This run uses the IHP SG13G2 PDK with a modified .lib file. The gates' delay, capacitance and power values were changed, so the results differ from those of the original IHP SG13G2. The other PDK files (.lef, .gds, wire RC) are unchanged.

`src/rtl/xrv1_pkg.sv`:
```
// xrv1_pkg: shared writeback source/request types and the starvation counter width.
package xrv1_pkg;
  localparam int XRV1_XLEN      = 32;
  localparam int XRV1_REG_AW    = 5;
  localparam int XRV1_WB_WAIT_W = 4;
  typedef enum logic [1:0] {WB_SRC_NONE, WB_SRC_ALU, WB_SRC_LSU, WB_SRC_MDU} wb_src_e;
  typedef struct packed {
    logic                   valid;
    logic [XRV1_REG_AW-1:0] rd_addr;
    logic [XRV1_XLEN-1:0]   data;
  } wb_req_t;
endpackage

```
`src/rtl/xrv1_wb_hold.sv`:
```
// xrv1_wb_hold: one-entry result hold with registered ready and a saturating wait counter.
module xrv1_wb_hold
  import xrv1_pkg::*;
(
  input  logic                      clk_i,
  input  logic                      rst_ni,
  input  logic                      valid_i,
  input  logic [XRV1_REG_AW-1:0]    rd_addr_i,
  input  logic [XRV1_XLEN-1:0]      data_i,
  input  logic                      grant_i,
  output logic                      ready_o,
  output wb_req_t                   req_o,
  output logic [XRV1_WB_WAIT_W-1:0] wait_o
);
  logic                      r_v;
  logic [XRV1_REG_AW-1:0]    r_rd;
  logic [XRV1_XLEN-1:0]      r_data;
  logic [XRV1_WB_WAIT_W-1:0] r_wait;
  always_ff @(posedge clk_i or negedge rst_ni) begin
    if (!rst_ni) begin
      r_v    <= 1'b0;
      r_rd   <= '0;
      r_data <= '0;
      r_wait <= '0;
    end else begin
      if (grant_i) r_v <= 1'b0;
      else if (valid_i && !r_v) begin
        r_v    <= 1'b1;
        r_rd   <= rd_addr_i;
        r_data <= data_i;
      end
      r_wait <= grant_i ? '0 : (r_v && !(&r_wait)) ? r_wait + 1'b1 : r_wait;
    end
  end
  assign ready_o = !r_v;
  assign req_o   = '{valid: r_v, rd_addr: r_rd, data: r_data};
  assign wait_o  = r_wait;
endmodule

```
`src/rtl/xrv1_wb_arb.sv`:
```
// xrv1_wb_arb: ALU/LSU/MDU writeback arbiter feeding the RF write port and scoreboard clear.
// Define XRV1_WB_BYPASS_EN to add the same-cycle RF write forwarding ports.
module xrv1_wb_arb
  import xrv1_pkg::*;
#(
  parameter int DATA_WIDTH_P    = XRV1_XLEN,
  parameter int RF_ADDR_WIDTH_P = XRV1_REG_AW,
  parameter int STARVE_MAX_P    = 4,
  localparam int RF_SIZE_LP     = 1 << RF_ADDR_WIDTH_P
) (
  input  logic                       clk_i,
  input  logic                       rst_ni,
  input  logic                       alu_valid_i,
  input  logic [RF_ADDR_WIDTH_P-1:0] alu_rd_addr_i,
  input  logic [DATA_WIDTH_P-1:0]    alu_data_i,
  input  logic                       lsu_valid_i,
  output logic                       lsu_ready_o,
  input  logic [RF_ADDR_WIDTH_P-1:0] lsu_rd_addr_i,
  input  logic [DATA_WIDTH_P-1:0]    lsu_data_i,
  input  logic                       mdu_valid_i,
  output logic                       mdu_ready_o,
  input  logic [RF_ADDR_WIDTH_P-1:0] mdu_rd_addr_i,
  input  logic [DATA_WIDTH_P-1:0]    mdu_data_i,
  output logic                       alu_stall_o,
  output logic                       rd_w_en_o,
  output logic [RF_ADDR_WIDTH_P-1:0] rd_addr_o,
  output logic [DATA_WIDTH_P-1:0]    rd_data_o,
  output logic [RF_SIZE_LP-1:0]      wb_clr_o
`ifdef XRV1_WB_BYPASS_EN
  ,
  input  logic [RF_ADDR_WIDTH_P-1:0] rs0_addr_i,
  input  logic [RF_ADDR_WIDTH_P-1:0] rs1_addr_i,
  output logic                       rs0_fwd_hit_o,
  output logic                       rs1_fwd_hit_o,
  output logic [DATA_WIDTH_P-1:0]    fwd_data_o
`endif
);
  localparam logic [XRV1_WB_WAIT_W-1:0] STARVE_LP = XRV1_WB_WAIT_W'(STARVE_MAX_P);
  wb_req_t                   w_lsu, w_mdu, w_win;
  wb_src_e                   w_src;
  logic [XRV1_WB_WAIT_W-1:0] w_lsu_wait, w_mdu_wait;
  logic                      r_ptr;
  logic                      r_w_en, r_stall;
  logic [RF_ADDR_WIDTH_P-1:0] r_rd;
  logic [DATA_WIDTH_P-1:0]    r_data;
  xrv1_wb_hold u_lsu_hold (
    .clk_i, .rst_ni, .valid_i(lsu_valid_i), .rd_addr_i(lsu_rd_addr_i), .data_i(lsu_data_i),
    .grant_i(w_src == WB_SRC_LSU), .ready_o(lsu_ready_o), .req_o(w_lsu), .wait_o(w_lsu_wait)
  );
  xrv1_wb_hold u_mdu_hold (
    .clk_i, .rst_ni, .valid_i(mdu_valid_i), .rd_addr_i(mdu_rd_addr_i), .data_i(mdu_data_i),
    .grant_i(w_src == WB_SRC_MDU), .ready_o(mdu_ready_o), .req_o(w_mdu), .wait_o(w_mdu_wait)
  );
  // r_ptr low favours the LSU when both holds are waiting
  always_comb begin
    w_src = alu_valid_i ? WB_SRC_ALU :
            (w_lsu.valid && (!w_mdu.valid || !r_ptr)) ? WB_SRC_LSU :
            w_mdu.valid ? WB_SRC_MDU : WB_SRC_NONE;
    w_win = (w_src == WB_SRC_ALU) ? '{valid: 1'b1, rd_addr: alu_rd_addr_i, data: alu_data_i} :
            (w_src == WB_SRC_LSU) ? w_lsu :
            (w_src == WB_SRC_MDU) ? w_mdu : '0;
  end
  always_ff @(posedge clk_i or negedge rst_ni) begin
    if (!rst_ni) begin
      r_w_en  <= 1'b0;
      r_rd    <= '0;
      r_data  <= '0;
      r_ptr   <= 1'b0;
      r_stall <= 1'b0;
    end else begin
      r_w_en  <= w_win.valid && |w_win.rd_addr;
      if (w_win.valid) begin
        r_rd   <= w_win.rd_addr;
        r_data <= w_win.data;
      end
      r_ptr   <= (w_src == WB_SRC_LSU) ? 1'b1 : (w_src == WB_SRC_MDU) ? 1'b0 : r_ptr;
      r_stall <= (w_lsu_wait >= STARVE_LP) || (w_mdu_wait >= STARVE_LP);
    end
  end
  assign alu_stall_o = r_stall;
  assign rd_w_en_o   = r_w_en;
  assign rd_addr_o   = r_rd;
  assign rd_data_o   = r_data;
  assign wb_clr_o    = r_w_en ? {{(RF_SIZE_LP-1){1'b0}}, 1'b1} << r_rd : '0;
`ifdef XRV1_WB_BYPASS_EN
  assign rs0_fwd_hit_o = r_w_en && r_rd == rs0_addr_i && |rs0_addr_i;
  assign rs1_fwd_hit_o = r_w_en && r_rd == rs1_addr_i && |rs1_addr_i;
  assign fwd_data_o    = r_data;
`endif
  a_alu_vs_stall: assert property (@(posedge clk_i) disable iff (!rst_ni) !(alu_valid_i && alu_stall_o));
endmodule

```
`config.mk`:
```
export PLATFORM = ihp-sg13g2
export DESIGN_NAME = xrv1_wb_arb
export DESIGN_NICKNAME = d
export VERILOG_FILES = /design/src/rtl/xrv1_pkg.sv /design/src/rtl/xrv1_wb_hold.sv /design/src/rtl/xrv1_wb_arb.sv
export SDC_FILE = /design/constraint.sdc
export NUM_CORES = 1
export LEC_CHECK = 0
export BUFFER_PORTS_ARGS = -buffer_cell sg13g2_buf_2
export CORE_MARGIN = 20
export CORE_UTILIZATION = 45
export CTS_CLUSTER_SIZE = 4
export DETAILED_ROUTE_END_ITERATION = 6
export LIB_FILES = /design/modified/sg13g2_stdcell_typ_1p20V_25C.lib
export MAX_ROUTING_LAYER = Metal4
export PLACE_DENSITY = 0.85
export SYNTH_ARGS = -nofsm -noshare
export SYNTH_HDL_FRONTEND = slang
export SYNTH_SLANG_ARGS = --single-unit
```
`constraint.sdc`:
```
create_clock -name clk_i -period 3.9 [get_ports clk_i]
set_input_delay 0.585 -clock clk_i [delete_from_list [all_inputs] [get_ports clk_i]]
set_output_delay 0.585 -clock clk_i [all_outputs]
set_load 0.05 [all_outputs]
```
`ihp-sg13g2_excerpts/config.mk`:
```
# Some lines of ihp-sg13g2/config.mk
# The design's config.mk overrides what is set with ?=.
export DONT_USE_CELLS += \
sg13g2_lgcp_1 \
sg13g2_sighold \
sg13g2_slgcp_1 \
sg13g2_dfrbp_2
export IO_PLACER_V ?= Metal2
export IO_PLACER_H ?= Metal3
export MIN_ROUTING_LAYER    ?= Metal2
export MAX_ROUTING_LAYER    ?= Metal5
```
`ihp-sg13g2_excerpts/tech.lef`:
```
# Some lines of ihp-sg13g2/lef/sg13g2_tech.lef
LAYER Metal2
  TYPE ROUTING ;
  DIRECTION VERTICAL ;
  PITCH 0.48 ;
  WIDTH 0.20 ;
END Metal2
LAYER Metal3
  TYPE ROUTING ;
  DIRECTION HORIZONTAL ;
  PITCH 0.42 ;
  WIDTH 0.20 ;
END Metal3
LAYER Metal4
  TYPE ROUTING ;
  DIRECTION VERTICAL ;
  PITCH 0.48 ;
  WIDTH 0.20 ;
END Metal4
LAYER Metal5
  TYPE ROUTING ;
  DIRECTION HORIZONTAL ;
  PITCH 0.42 ;
  WIDTH 0.20 ;
END Metal5
# Some lines of ihp-sg13g2/lef/sg13g2_stdcell.lef
SITE CoreSite
  CLASS CORE ;
  SIZE 0.48 BY 3.78 ;
END CoreSite
```
`ihp-sg13g2_excerpts/setRC.tcl`:
```
# Some lines of ihp-sg13g2/setRC.tcl
# kohm/um and pF/um, for estimates until the routed wires are extracted.
set_layer_rc -layer Metal2 -resistance 2.53519E-03 -capacitance 1.69121E-04
set_layer_rc -layer Metal3 -resistance 1.54329E-03 -capacitance 1.82832E-04
set_layer_rc -layer Metal4 -resistance 6.31424E-04 -capacitance 1.66454E-04
set_layer_rc -layer Metal5 -resistance 6.84051E-04 -capacitance 8.57431E-05
set_wire_rc -signal -resistance 2.07259E-03 -capacitance 1.73072E-04
set_wire_rc -clock -resistance 2.48603E-03 -capacitance 1.44812E-04
```
`ihp-sg13g2_excerpts/modified/cells.lib`:
```
/* modified .lib: these are not the original PDK's values */
/* An excerpt, not the whole library; the values are the modified ones that the flow read. Cells:
   for some kinds of gate, the type with the most instances after synthesis of run 1. Some cells of
   the worst setup path after synthesis of run 1 are included. Some of that path's arcs have their
   delay table, with only the index points near the path's slews and loads. Further tables are
   examples, with their first few index points only. Other cells, attributes and tables are omitted.
   */
/* /design/modified/sg13g2_stdcell_typ_1p20V_25C.lib (modified) */
library (sg13g2_stdcell_typ_1p20V_25C) {
  delay_model : table_lookup;
  capacitive_load_unit (1,pf);
  leakage_power_unit : "1pW";
  time_unit : "1ns";
  voltage_unit : "1V";
  nom_voltage : 1.2;
  power_lut_template (POWER_7x7ds1) {
    variable_1 : input_transition_time;
    variable_2 : total_output_net_capacitance;
  }
  lu_table_template (TIMING_DELAY_7x7ds1) {
    variable_1 : input_net_transition;
    variable_2 : total_output_net_capacitance;
  }
  power_lut_template (passive_POWER_7x1ds1) {
    variable_1 : input_transition_time;
  }
  cell (sg13g2_a22oi_1) {
    area : 10.8486;
    cell_leakage_power : 313.835;
    pin (Y) {
      direction : "output";
      function : "!((A1*A2)+(B1*B2))";
      max_capacitance : 0.3;
      timing () {
        related_pin : "A1";
        timing_sense : negative_unate;
        timing_type : combinational;
        cell_rise (TIMING_DELAY_7x7ds1) {
          index_1 ("0.0186, 0.0966, 0.174");
          index_2 ("0.001, 0.0234, 0.039");
          values ( \
            "0.0621866, 0.213382, 0.317102", \
            "0.0943322, 0.251684, 0.355833", \
            "0.113448, 0.283566, 0.388646" \
          );
        }
      }
      internal_power () {
        related_pin : "B2";
        rise_power (POWER_7x7ds1) {
          index_1 ("0.0186, 0.0966, 0.174");
          index_2 ("0.001, 0.0234");
          values ( \
            "0.00292965, 0.00320629", \
            "0.00262985, 0.00295029", \
            "0.00268918, 0.00292832" \
          );
        }
      }
    }
    pin (A1) {
      direction : "input";
      capacitance : 0.00217253;
      rise_capacitance : 0.0021564;
      fall_capacitance : 0.00218865;
    }
    pin (A2) {
      direction : "input";
      capacitance : 0.00216698;
      rise_capacitance : 0.00220294;
      fall_capacitance : 0.00213103;
    }
    pin (B1) {
      direction : "input";
      capacitance : 0.00212651;
      rise_capacitance : 0.00222253;
      fall_capacitance : 0.00203049;
    }
    pin (B2) {
      direction : "input";
      capacitance : 0.00211077;
      rise_capacitance : 0.00215515;
      fall_capacitance : 0.0020664;
    }
  }
  cell (sg13g2_and2_1) {
    area : 9.072;
    cell_leakage_power : 308.246;
    pin (X) {
      direction : "output";
      function : "(A*B)";
      max_capacitance : 0.3;
      timing () {
        related_pin : "A";
        timing_sense : positive_unate;
        timing_type : combinational;
        cell_rise (TIMING_DELAY_7x7ds1) {
          index_1 ("0.0186, 0.0966, 0.174");
          index_2 ("0.001, 0.0234");
          values ( \
            "0.0981203, 0.199921", \
            "0.145761, 0.249003", \
            "0.177024, 0.281489" \
          );
        }
      }
    }
    pin (A) {
      direction : "input";
      capacitance : 0.00241543;
      rise_capacitance : 0.00241715;
      fall_capacitance : 0.0024137;
    }
    pin (B) {
      direction : "input";
      capacitance : 0.00240931;
      rise_capacitance : 0.00246002;
      fall_capacitance : 0.0023586;
    }
  }
  cell (sg13g2_buf_1) {
    area : 7.2576;
    cell_leakage_power : 111.42;
    pin (X) {
      direction : "output";
      function : "A";
      max_capacitance : 0.3;
      timing () {
        related_pin : "A";
        timing_sense : positive_unate;
        timing_type : combinational;
        cell_rise (TIMING_DELAY_7x7ds1) {
          index_1 ("0.174, 0.3294, 0.6408");
          index_2 ("0.001, 0.0234, 0.039");
          values ( \
            "0.111053, 0.182734, 0.229347", \
            "0.142212, 0.216893, 0.263419", \
            "0.1841, 0.266439, 0.312565" \
          );
        }
      }
    }
    pin (A) {
      direction : "input";
      capacitance : 0.00172018;
      rise_capacitance : 0.00174247;
      fall_capacitance : 0.00169788;
    }
  }
  cell (sg13g2_dfrbpq_1) {
    area : 48.9888;
    cell_leakage_power : 954.665;
    pin (Q) {
      direction : "output";
      function : "IQ";
      max_capacitance : 0.3;
      timing () {
        related_pin : "CLK";
        timing_sense : non_unate;
        timing_type : rising_edge;
        cell_rise (TIMING_DELAY_7x7ds1) {
          index_1 ("0.0186, 0.0966");
          index_2 ("0.039, 0.0648");
          values ( \
            "0.370821, 0.471439", \
            "0.424388, 0.524504" \
          );
        }
      }
    }
    pin (CLK) {
      direction : "input";
      capacitance : 0.00191108;
      rise_capacitance : 0.00204885;
      fall_capacitance : 0.00175034;
      internal_power () {
        rise_power (passive_POWER_7x1ds1) {
          index_1 ("0.0186, 0.0966, 0.174");
          values ( \
            "0.0150236, 0.0144983, 0.0145342" \
          );
        }
      }
    }
    pin (D) {
      direction : "input";
      capacitance : 0.000979538;
      rise_capacitance : 0.000972576;
      fall_capacitance : 0.000986507;
    }
    pin (RESET_B) {
      direction : "input";
      capacitance : 0.0035098;
      rise_capacitance : 0.00351665;
      fall_capacitance : 0.00350408;
    }
    ff (IQ,IQN) {
      clear : "RESET_B'";
      clocked_on : "CLK";
      next_state : "D";
    }
  }
  cell (sg13g2_inv_1) {
    area : 5.4432;
    cell_leakage_power : 140.497;
    pin (Y) {
      direction : "output";
      function : "!(A)";
      max_capacitance : 0.3;
      timing () {
        related_pin : "A";
        timing_sense : negative_unate;
        timing_type : combinational;
        cell_rise (TIMING_DELAY_7x7ds1) {
          index_1 ("0.0186, 0.0966, 0.174");
          index_2 ("0.001, 0.0234, 0.039");
          values ( \
            "0.0298188, 0.123101, 0.185799", \
            "0.0577584, 0.1847, 0.249896", \
            "0.071716, 0.233493, 0.306294" \
          );
        }
      }
    }
    pin (A) {
      direction : "input";
      capacitance : 0.00223661;
      rise_capacitance : 0.00227698;
      fall_capacitance : 0.00219625;
    }
  }
  cell (sg13g2_mux2_1) {
    area : 18.144;
    cell_leakage_power : 527.165;
    pin (X) {
      direction : "output";
      function : "(!S*A0)+(S*A1)";
      max_capacitance : 0.3;
      timing () {
        related_pin : "A0";
        timing_sense : positive_unate;
        timing_type : combinational;
        cell_rise (TIMING_DELAY_7x7ds1) {
          index_1 ("0.0186, 0.0966");
          index_2 ("0.001, 0.0234, 0.039");
          values ( \
            "0.0894269, 0.169364, 0.21961", \
            "0.129626, 0.209939, 0.260294" \
          );
        }
      }
      internal_power () {
        related_pin : "S";
        rise_power (POWER_7x7ds1) {
          index_1 ("0.0186, 0.0966, 0.174");
          index_2 ("0.001, 0.0234, 0.039");
          values ( \
            "0.0157936, 0.0164558, 0.0165037", \
            "0.0156346, 0.0162633, 0.0163649", \
            "0.0155804, 0.0160858, 0.016193" \
          );
        }
      }
    }
    pin (A0) {
      direction : "input";
      capacitance : 0.00230786;
      rise_capacitance : 0.0023431;
      fall_capacitance : 0.00227261;
    }
    pin (A1) {
      direction : "input";
      capacitance : 0.00239423;
      rise_capacitance : 0.00242933;
      fall_capacitance : 0.00235913;
    }
    pin (S) {
      direction : "input";
      capacitance : 0.00419176;
      rise_capacitance : 0.00423017;
      fall_capacitance : 0.00415334;
    }
  }
  cell (sg13g2_nand2_1) {
    area : 7.2576;
    cell_leakage_power : 141.367;
    pin (Y) {
      direction : "output";
      function : "!(A*B)";
      max_capacitance : 0.3;
    }
    pin (A) {
      direction : "input";
      capacitance : 0.00199129;
      rise_capacitance : 0.00202007;
      fall_capacitance : 0.00196251;
    }
    pin (B) {
      direction : "input";
      capacitance : 0.0020549;
      rise_capacitance : 0.00213626;
      fall_capacitance : 0.00197354;
    }
  }
  cell (sg13g2_nand2b_1) {
    area : 9.072;
    pin (Y) {
      direction : "output";
      function : "!(!A_N*B)";
      max_capacitance : 0.3;
      timing () {
        related_pin : "A_N";
        timing_sense : positive_unate;
        timing_type : combinational;
        cell_fall (TIMING_DELAY_7x7ds1) {
          index_1 ("0.0966, 0.174");
          index_2 ("0.001, 0.0234");
          values ( \
            "0.139441, 0.281486", \
            "0.168815, 0.311296" \
          );
        }
      }
    }
    pin (A_N) {
      direction : "input";
      capacitance : 0.0015471;
      rise_capacitance : 0.00156775;
      fall_capacitance : 0.00152646;
    }
    pin (B) {
      direction : "input";
      capacitance : 0.00208751;
      rise_capacitance : 0.00216916;
      fall_capacitance : 0.00200586;
    }
  }
  cell (sg13g2_nor2_1) {
    area : 7.2576;
    cell_leakage_power : 184.09;
    pin (Y) {
      direction : "output";
      function : "!(A+B)";
      max_capacitance : 0.3;
    }
    pin (A) {
      direction : "input";
      capacitance : 0.00261498;
      rise_capacitance : 0.00259047;
      fall_capacitance : 0.00263949;
    }
    pin (B) {
      direction : "input";
      capacitance : 0.00251039;
      rise_capacitance : 0.00257378;
      fall_capacitance : 0.00244699;
    }
  }
  cell (sg13g2_nor3_1) {
    area : 9.072;
    pin (Y) {
      direction : "output";
      function : "!(A+B+C)";
      max_capacitance : 0.3;
      timing () {
        related_pin : "C";
        timing_sense : negative_unate;
        timing_type : combinational;
        cell_rise (TIMING_DELAY_7x7ds1) {
          index_1 ("0.0966, 0.174");
          index_2 ("0.039, 0.0648, 0.108");
          values ( \
            "0.490065, 0.752433, 1.19181", \
            "0.524881, 0.787509, 1.22589" \
          );
        }
      }
    }
    pin (A) {
      direction : "input";
      capacitance : 0.00258944;
      rise_capacitance : 0.00255431;
      fall_capacitance : 0.00262457;
    }
    pin (B) {
      direction : "input";
      capacitance : 0.00259914;
      rise_capacitance : 0.00259088;
      fall_capacitance : 0.00260742;
    }
    pin (C) {
      direction : "input";
      capacitance : 0.00249293;
      rise_capacitance : 0.00255951;
      fall_capacitance : 0.00242635;
    }
  }
  cell (sg13g2_o21ai_1) {
    area : 9.072;
    cell_leakage_power : 262.145;
    pin (Y) {
      direction : "output";
      function : "!((A1+A2)*B1)";
      max_capacitance : 0.3;
      timing () {
        related_pin : "A1";
        timing_sense : negative_unate;
        timing_type : combinational;
        cell_rise (TIMING_DELAY_7x7ds1) {
          index_1 ("0.0186, 0.0966, 0.174");
          index_2 ("0.001, 0.0234, 0.039");
          values ( \
            "0.116973, 0.391347, 0.579222", \
            "0.16686, 0.448056, 0.636426", \
            "0.199297, 0.496589, 0.685648" \
          );
        }
      }
    }
    pin (A1) {
      direction : "input";
      capacitance : 0.00232637;
      rise_capacitance : 0.00239028;
      fall_capacitance : 0.00226245;
    }
    pin (A2) {
      direction : "input";
      capacitance : 0.00230501;
      rise_capacitance : 0.002434;
      fall_capacitance : 0.00217603;
    }
    pin (B1) {
      direction : "input";
      capacitance : 0.00221464;
      rise_capacitance : 0.00227674;
      fall_capacitance : 0.00215255;
    }
  }
}
```
# results with the modified .lib
Word level (Yosys, flattened, before mapping)

Cells that the tools add are included.

Add/subtract/negate cells: 2
Magnitude comparators: 2
Equality and inequality tests: 3
Shift operators: 1
Multiplexer cells: 17
Bitwise gates (word level): 2
Reduce and logical (&&, ||, !) cells: 23

Operators with widths:

| cell                                                                                | count |
|---|---|
| 38-bit 2-to-1 mux                                                                   | 3 |
| 32-bit 2-to-1 mux                                                                   | 1 |
| 1-bit by 5-bit left shift with 32-bit output, first input constant                  | 1 |
| 4-bit 2-to-1 mux                                                                    | 4 |
| 2-bit nonzero test                                                                  | 5 |
| 4-bit by 1-bit adder with 4-bit output, second input constant                       | 2 |
| 4-bit by 3-bit greater-or-equal comparator with 1-bit output, second input constant | 2 |
| 4-bit AND reduction                                                                 | 2 |
| 1-bit logical AND                                                                   | 6 |
| 1-bit 2-to-1 mux                                                                    | 6 |
| 2-bit 2-to-1 mux                                                                    | 3 |
| 1-bit zero test                                                                     | 5 |
| 5-bit OR reduction                                                                  | 1 |
| 2-bit equality test, second input constant                                          | 2 |
| 2-bit AND reduction                                                                 | 2 |
| 2-bit by 1-bit equality test with 1-bit output, second input constant               | 1 |
| 1-bit logical OR                                                                    | 2 |
| 1-bit inverter                                                                      | 2 |

Bits in registers: 124
Word-level logic and storage cells: 63

Longest topological paths before layout

Gate-level depths: netlist of run 1.

Depth after elaboration: 11
Gate-level depth with buffers: 8

By module

From an unflattened synthesis of run 1, not the netlist that was laid out.

Cell total of the unflattened synthesis: 478
Area, all modules: 10203.5 µm²

By module, submodules not included:

| module       | instances | cells an instance | area an instance (µm²) |
|---|---|---|---|
| xrv1_wb_hold | 2         | 104               | 3120.8 |
| xrv1_wb_arb  | 1         | 270               | 3962.0 |

Worst setup path before layout of run 1

OpenSTA, ideal clock, no wires.

Path kind: flip-flop to output port
Start point: reg r_rd[1] (netlist: rd_addr_o[1])
End point: out wb_clr_o[2]
Arrival: 1.583 ns
Required time: 3.315 ns
Setup slack: 1.732 ns
Stages on the path, launching flop included: 5
Cells stage by stage: dfrbpq_1 buf_1 nand2b_1 nand2b_1 nor3_1

Longest elaborated chain between the ends: 2

Ends and longest elaborated chain:

| item                                         | line              | RTL |
|---|---|---|
| from (decl)                                  | xrv1_wb_arb.sv:44 | `logic [RF_ADDR_WIDTH_P-1:0] r_rd;` |
| from (signal assigned)                       | xrv1_wb_arb.sv:73 | `r_rd <= w_win.rd_addr;` |
| 1-bit by 5-bit left shift with 32-bit output | xrv1_wb_arb.sv:84 | `assign wb_clr_o = r_w_en ? {{(RF_SIZE_LP-1){1'b0}}, 1'b1} << r_rd : '0;` |
| 32-bit 2-to-1 mux                            | xrv1_wb_arb.sv:84 |  |
| to (decl)                                    | xrv1_wb_arb.sv:28 | `output logic [RF_SIZE_LP-1:0] wb_clr_o` |

No other way between the ends.

Worst setup path in the final report of run 1

Start point: reg r_rd[3] (netlist: rd_addr_o[3])
End point: out wb_clr_o[20]

The elaborated chain is that of the path after synthesis.

The excerpt's cells in the synthesized netlist of run 1

Cells by type:

| cell type        | count | area (µm²) |
|---|---|---|
| dfrbpq_1         | 124   | 6074.6 |
| mux2_1           | 74    | 1342.7 |
| a22oi_1          | 65    | 705.2 |
| inv_1            | 42    | 228.6 |
| nor2_1           | 32    | 232.2 |
| buf_1            | 30    | 217.7 |
| nand2_1          | 16    | 116.1 |
| nor3_1           | 12    | 108.9 |
| and2_1           | 5     | 45.4 |
| nand2b_1         | 5     | 45.4 |
| o21ai_1          | 2     | 18.1 |
| other types (12) | 81    | 876.4 |
| total            | 488   | 10011.2 |

Cell delays on the worst setup path before layout of run 1

OpenSTA, ideal clock, no wires.

Path kind: flip-flop to output port
Clock arrival at the launching flip-flop: 0.0000 ns

Arcs:

| cell type | pins   | edge in and out | slew at the input (ns) | fanout | load (pF) | arc delay (ns) | output arrival (ns) |
|---|---|---|---|---|---|---|---|
| dfrbpq_1  | CLK->Q | rise->rise      | 0.0000                 | 2      | 0.0517    | 0.4078         | 0.4078 |
| buf_1     | A->X   | rise->rise      | 0.3034                 | 8      | 0.0182    | 0.1941         | 0.6019 |
| nand2b_1  | B->Y   | rise->fall      | 0.0938                 | 5      | 0.0119    | 0.1647         | 0.7666 |
| nand2b_1  | A_N->Y | fall->fall      | 0.1276                 | 4      | 0.0098    | 0.2069         | 0.9735 |
| nor3_1    | C->Y   | fall->rise      | 0.1140                 | 1      | 0.0500    | 0.6098         | 1.5833 |

Arrival: 1.5833 ns
Required time: 3.3150 ns
Setup slack: 1.7317 ns

# results with the modified .lib
==> results of run 1 <==
[critical path: stages (launching register included)]
cell	delay [ps]
dfrbpq_1	250
buf_1	150
inv_1	100
nand4_1	360
nor3_1	190
buf_2	210
[path summary, 6_finish.rpt]
| path | slack (ps) | start | depth (start not counted) | end |
|---|---|---|---|---|
| hold / removal | 400 | rd_data_o[6] | 2 | rd_data_o[6] |
| min in group asynchronous | 520 | rst_ni | 1 | u_lsu_hold.r_data[8] |
| setup / recovery | 1700 | rd_addr_o[3] | 5 | wb_clr_o[20] |
| hold reg to reg | 400 | rd_data_o[6] | 2 | rd_data_o[6] |
| max in group asynchronous | 2410 | rst_ni | 6 | u_lsu_hold.r_data[29] |
| setup reg to reg | 1970 | u_mdu_hold.r_v | 9 | rd_data_o[12] |
[sequential cells by signal (all words and copies together), names as in the netlist]
name               cells
u_mdu_hold.r_rd        5
rd_data_o             32
u_lsu_hold.wait_o      4
u_lsu_hold.r_rd        5
rd_w_en_o              1
u_lsu_hold.r_data     32
u_mdu_hold.r_data     32
u_mdu_hold.wait_o      4
alu_stall_o            1
u_lsu_hold.r_v         1
u_mdu_hold.r_v         1
r_ptr                  1
rd_addr_o              5
[cells in the final DEF (no fill, tap or decap)]
cell type  netlist  routed
a21oi_1         40      40
a221oi_1         5       5
a22oi_1         65      65
and2_1           5       5
and4_1           2       2
buf_1           30      67
buf_16           2      16
buf_2            9     192
buf_8            0      33
dfrbpq_1       124     124
inv_1           42      42
mux2_1          74      74
nand2_1         16      16
nand2_2          1       1
nand2b_1         5       5
nand3_1          8       8
nand4_1          7       7
nor2_1          32      32
nor2b_1          4       4
nor2b_2          1       1
nor3_1          12      12
nor3_2           1       1
o21ai_1          2       2
[cell families after synthesis]
group / after synthesis / synth area share, %
buf+inv: 84 / 6.33
mux: 74 / 13.4
simple gates: 94 / 8.01
flops: 124 / 60.7
compound gates: 112 / 11.6
[metrics by stage]
| stage | hold slack [ps] | util, % | total power [W] | setup slack, ps | area [um2] |
|---|---|---|---|---|---|
| floorplan | 368 | - | 0.00499 | 1730 | 10000 |
| global placement | 385 | 55.2 | 0.00541 | 1890 | 11800 |
| detailed placement | 390 | 55.2 | 0.00547 | 1840 | 11800 |
| CTS | 401 | 62.4 | 0.00746 | 1710 | 13300 |
| global route | 423 | 62.4 | 0.00768 | 1550 | 13300 |
| finish | 403 | 62.4 | 0.00744 | 1700 | 13300 |
[power by group through the flow]
stage	logic (W)	clock network, W	registers (W)
floorplan	0.00101	0	0.00398
global placement	0.00169	0	0.00372
detailed placement	0.00173	0	0.00374
CTS	0.00174	0.00199	0.00373
global route	0.00185	0.00205	0.00378
finish	0.00174	0.00197	0.00373
[area by class of cell]
class | count | area [um2] | share of cell area (%)
flip-flops and latches | 124 | 6070 | 45.5
multi-input cells | 280 | 3310 | 24.8
repair buffers | 255 | 2190 | 16.4
clock buffers | 53 | 1540 | 11.5
inverters | 42 | 229 | 1.71
[layer usage]
| metal | GRT usage [%] | up-vias | share of wire, % |
|---|---|---|---|
| Metal2 | 22.3 | 2113 | 55 |
| Metal5 | - | - | 0 |
| Metal1 | - | 2353 | - |
| Metal3 | 13.8 | 59 | 44 |
| Metal4 | 0 | 0 | 1.0 |
==> run metrics, run 1 <==
H-tree Lvls=5; DR pass1 iterations=4; GRT Util Overall=12.2%; Comb power frac=23.4%; share of post-route cells with drive strength above 1=32.4%; Synth-to-Final Area Change=33.2%; Final Max Tran Viols=0; vias in the first global route=4,931; Synth cell types=23; Ys Warns=1; Worst slew margin=83.9%; sequential share of the synthesized area=60.7%; Core ar.=21,400 um2; antenna violations before repair=0; GRT Residual Overflow=0; period utilization=56.4%; CTS resizes=0; Metal3 routed WL=10,400 um; Psw=0.00146 W; min Tclk post-route=2200 ps; via density per instance=6.00; Cell Area, Synth=10,000 um2; Post-Syn Area per Cell=20.5 um2; Hold Fails Final Rpt=0; Initial Util=46.9%; worst-margin pin slew=404 ps; Critical Path Fanout Max=8; Root Driver=buf_8; register share of total power=50.1%; RSZ-0062 raised after global routing=false; CTS sink count=124; IO Pins=189; first-pass GRT wire length=35,800 um; largest net degree at the start of global routing=17; placed insts=701; Clock Latency Late Sink=350 ps; CP required=3310 ps; Post-layout nets=868; Setup Fix Bufs, Post-CTS=0; Critical Path AT=1610 ps; P_int=0.00598 W; Startpoint Class=register; failing checks=max-fanout violations; RD Place Congestion=0.748; Rows=38; # setup viols final=0; max_cap viols=0; most frequent cell after synthesis=dfrbpq_1; Post-Synthesis Cells=488; Switching Share=19.7%; post-synth top area cell=dfrbpq_1; n_diodes=0; Power Density=558 nW/um2; drt wl/cell=31.1 um; Synth top area share=60.7%; CTS tree=done; Clock Path Buffers=3; status=complete, but fails checks; Pleak=875 nW; via count=4,525; die width=189 um; setup tns final=0 ps; CP endpoint kind=primary output; # hold bufs at CTS=0; pins over their fanout limit=1; DRC Markers=0; detailed placer's ending HPWL=18,600 um; Clock Pin Slew Worst Setup and Hold Paths=20 ps; Synth Flop Type=dfrbpq_1; Metal4 Wirelength=235 um; Final ANT Viol Nets=0; Metal2 WL=12,900 um; Worst Clk Skew=6.20 ps; port bufs=188; most frequent cells after synthesis=dfrbpq_1 (124), mux2_1 (74), a22oi_1 (65), inv_1 (42), a21oi_1 (40); Seq cells post-synth=124; fill count=1,011; ranking of synthesized cells by area=dfrbpq_1 (61%), mux2_1 (13%), a22oi_1 (7.0%); die area=35,800 um2; FMAX=0.455 GHz; final std cells w/o fill=754; critical path class=register to primary output; Post-Route WL=23,500 um; Peak VDD IR=8420 uV; min-delay worst type=register to register; Die Span Y=189 um; DR iter-0 viols=236; Synthesized Nets=604; clock network power share=26.5%; n_taps=0; CTS Buf Count=49
No activity file was read; power rests on OpenSTA's default activity.
==> run 2: changes to the inputs <==
ABC_AREA = 1   (was not set)
PLACE_DENSITY = 0.87   (was 0.85)
clock period = 1.9 ns   (was 3.9 ns; I/O delays follow)
# results with the modified .lib
==> run 2 against run 1 <==
- the flow still finishes with violations (max-fanout violations)
- power rose by 100%
- final area increased by 1.0%
- critical endpoint is now wb_clr_o[4]
- register-to-register slack lost 1600 ps
- first-iteration DRC count fell by 8.5%
- sequential share of layout area shrank 0.46 points
- global-route usage shrank 0.30 points
- area after synthesis rose by 2.6%
- highest routed layer unchanged
==> run metrics, run 2 <==
status=complete, but fails checks; failing checks=max-fanout violations; Critical Path Fanout Max=8; r2r worst-path depth=9; period utilization=90.8%; Post-Route WL=23,400 um; Crit path largest cell delay=310 ps; die width=191 um; Seq cells post-synth=124; critical path class=register to primary output; # setup viols final=0; worst hold slack=159 ps; ranking of synthesized cells by area=dfrbpq_1 (59%), mux2_1 (12%), nand2_1 (5.5%); Crit path max-delay family=simple AND/OR/NAND/NOR gates; post-synth top area cell=dfrbpq_1; placed cell area=11,900 um2; Critical Path AT=1440 ps; share of post-route cells with drive strength above 1=34.8%; Synth-to-Final Area Change=31.2%; Critical Path Source=rd_addr_o[1]; drt wl/cell=30.3 um; setup tns final=0 ps; Worst Clk Skew=6.91 ps; Startpoint Class=register; Post-Syn Area per Cell=20.3 um2; commonest non-fill, non-tap cell in the layout=buf_2; Worst slew margin=90.2%; Power Density=1120 nW/um2; Hold Fails Final Rpt=0; Clock Path Buffers=3; Buf/Inv on CP=2; Setup Fix Bufs, Post-CTS=0; sequential share of the synthesized area=59.2%; Place WS=360 ps; Initial Util=46.2%; port bufs=188; worst r2r dst=rd_w_en_o; CP Depth=4; fin area=13,500 um2; IO Pins=189; # hold bufs at CTS=0; CTS tree=done; Post-Synthesis Cells=505; RSZ-0062 raised after global routing=false; DR iter-0 viols=216; Setup WS post-layout=174 ps; Final Max Tran Viols=0; Rows=39; Core ar.=22,200 um2; r2r setup slk=370 ps; H-tree Lvls=5; RD Place Congestion=0.783; Clock Pin Slew Worst Setup and Hold Paths=30 ps; Final ANT Viol Nets=0; Critical Path Sink=wb_clr_o[4]; Synth cell types=29; worst-margin pin slew=245 ps; Cell Area, Synth=10,300 um2; reg2reg start=u_lsu_hold.r_v; CTS resizes=0; via count=4,455; FMAX=0.579 GHz; Pleak=930 nW; Tot Pwr=0.0151 W; detailed placer's ending HPWL=18,900 um; GRT Residual Overflow=0; antenna violations before repair=0; n_taps=0; Clock Latency Late Sink=350 ps; worst-path cell chain=inv_1 > nand3_1 > nor3_1 > buf_2; Die Span Y=191 um; CTS sink count=124; Post-layout nets=886; via density per instance=5.77; CTS Buf Count=49; slowest CP cell=dfrbpq_1; Synthesized Nets=621; GRT Util Overall=11.9%; CP endpoint kind=primary output; min-delay worst type=input port to register; first-pass GRT wire length=34,700 um; most frequent cell after synthesis=dfrbpq_1; Synth Flop Type=dfrbpq_1; Peak VDD IR=11,600 uV; max_cap viols=0; vias in the first global route=4,743; n_diodes=0; leading cell types in the layout, fill and taps excluded=buf_2 (201), dfrbpq_1 (124), nand2_1 (78); min Tclk post-route=1730 ps; die area=36,500 um2; Root Driver=buf_8; DR pass1 iterations=4; DRC Markers=0; pins over their fanout limit=1; most frequent cells after synthesis=dfrbpq_1 (124), nand2_1 (78), mux2_1 (70), nand3_1 (34), nor3_1 (30); Ys Warns=1; Synth top area share=59.2%; CP required=1620 ps; largest net degree at the start of global routing=17
## run 2: layer usage
layer / global-route usage (%) / wire, um / up-vias
Metal5: - / 0 / -
Metal4: 0 / 412 / 0
Metal3: 14.1 / 10800 / 62
Metal2: 20.9 / 12200 / 2020
Metal1: - / - / 2373
## run 2: final cells by class
class | instances | area, um2
Timing Repair Buffer | 255 | 2210
Sequential cell | 124 | 6070
Clock buffer | 53 | 1540
Inverter | 23 | 172
Fill cell | 1107 | 8740
Multi-Input combinational cell | 317 | 3480
## run 2: where the power goes
part / internal [W] / switching, W
Sequential: 0.00717 / 0.000426
Clock: 0.00328 / 0.000792
Combinational: 0.00169 / 0.00173
Total: 0.0121 / 0.00295
## run 2: stage by stage
stage	instances	utilization [%]
2_1_floorplan	505	-
3_3_place_gp	719	53.7
3_5_place_dp	719	53.7
4_1_cts	772	60.7
5_1_grt	772	60.7
6_report	772	60.7
## run 2: worst min-delay path by stage
stage                         start               endpoint  slack, ps  depth (start not counted)
2_1_floorplan  u_mdu_hold.wait_o[0]   u_mdu_hold.wait_o[0]        360                          2
3_3_place_gp   u_mdu_hold.wait_o[2]   u_mdu_hold.wait_o[2]        380                          2
3_5_place_dp   u_mdu_hold.wait_o[1]   u_mdu_hold.wait_o[1]        390                          2
4_1_cts              lsu_data_i[24]  u_lsu_hold.r_data[24]        140                          2
5_1_grt            mdu_rd_addr_i[0]     u_mdu_hold.r_rd[0]        130                          2
6_report             mdu_data_i[13]  u_mdu_hold.r_data[13]        160                          2
## run 2: cell families (layout without fill, tap and decap cells)
family | after synthesis | count (layout) | synth area share (%)
AOI/OAI and AO/OA | 55 | 55 | 5.93
muxes | 70 | 70 | 12.4
and+or+nand+nor | 192 | 192 | 15.6
DFF | 124 | 124 | 59.2
buffers and inverters | 64 | 331 | 6.94
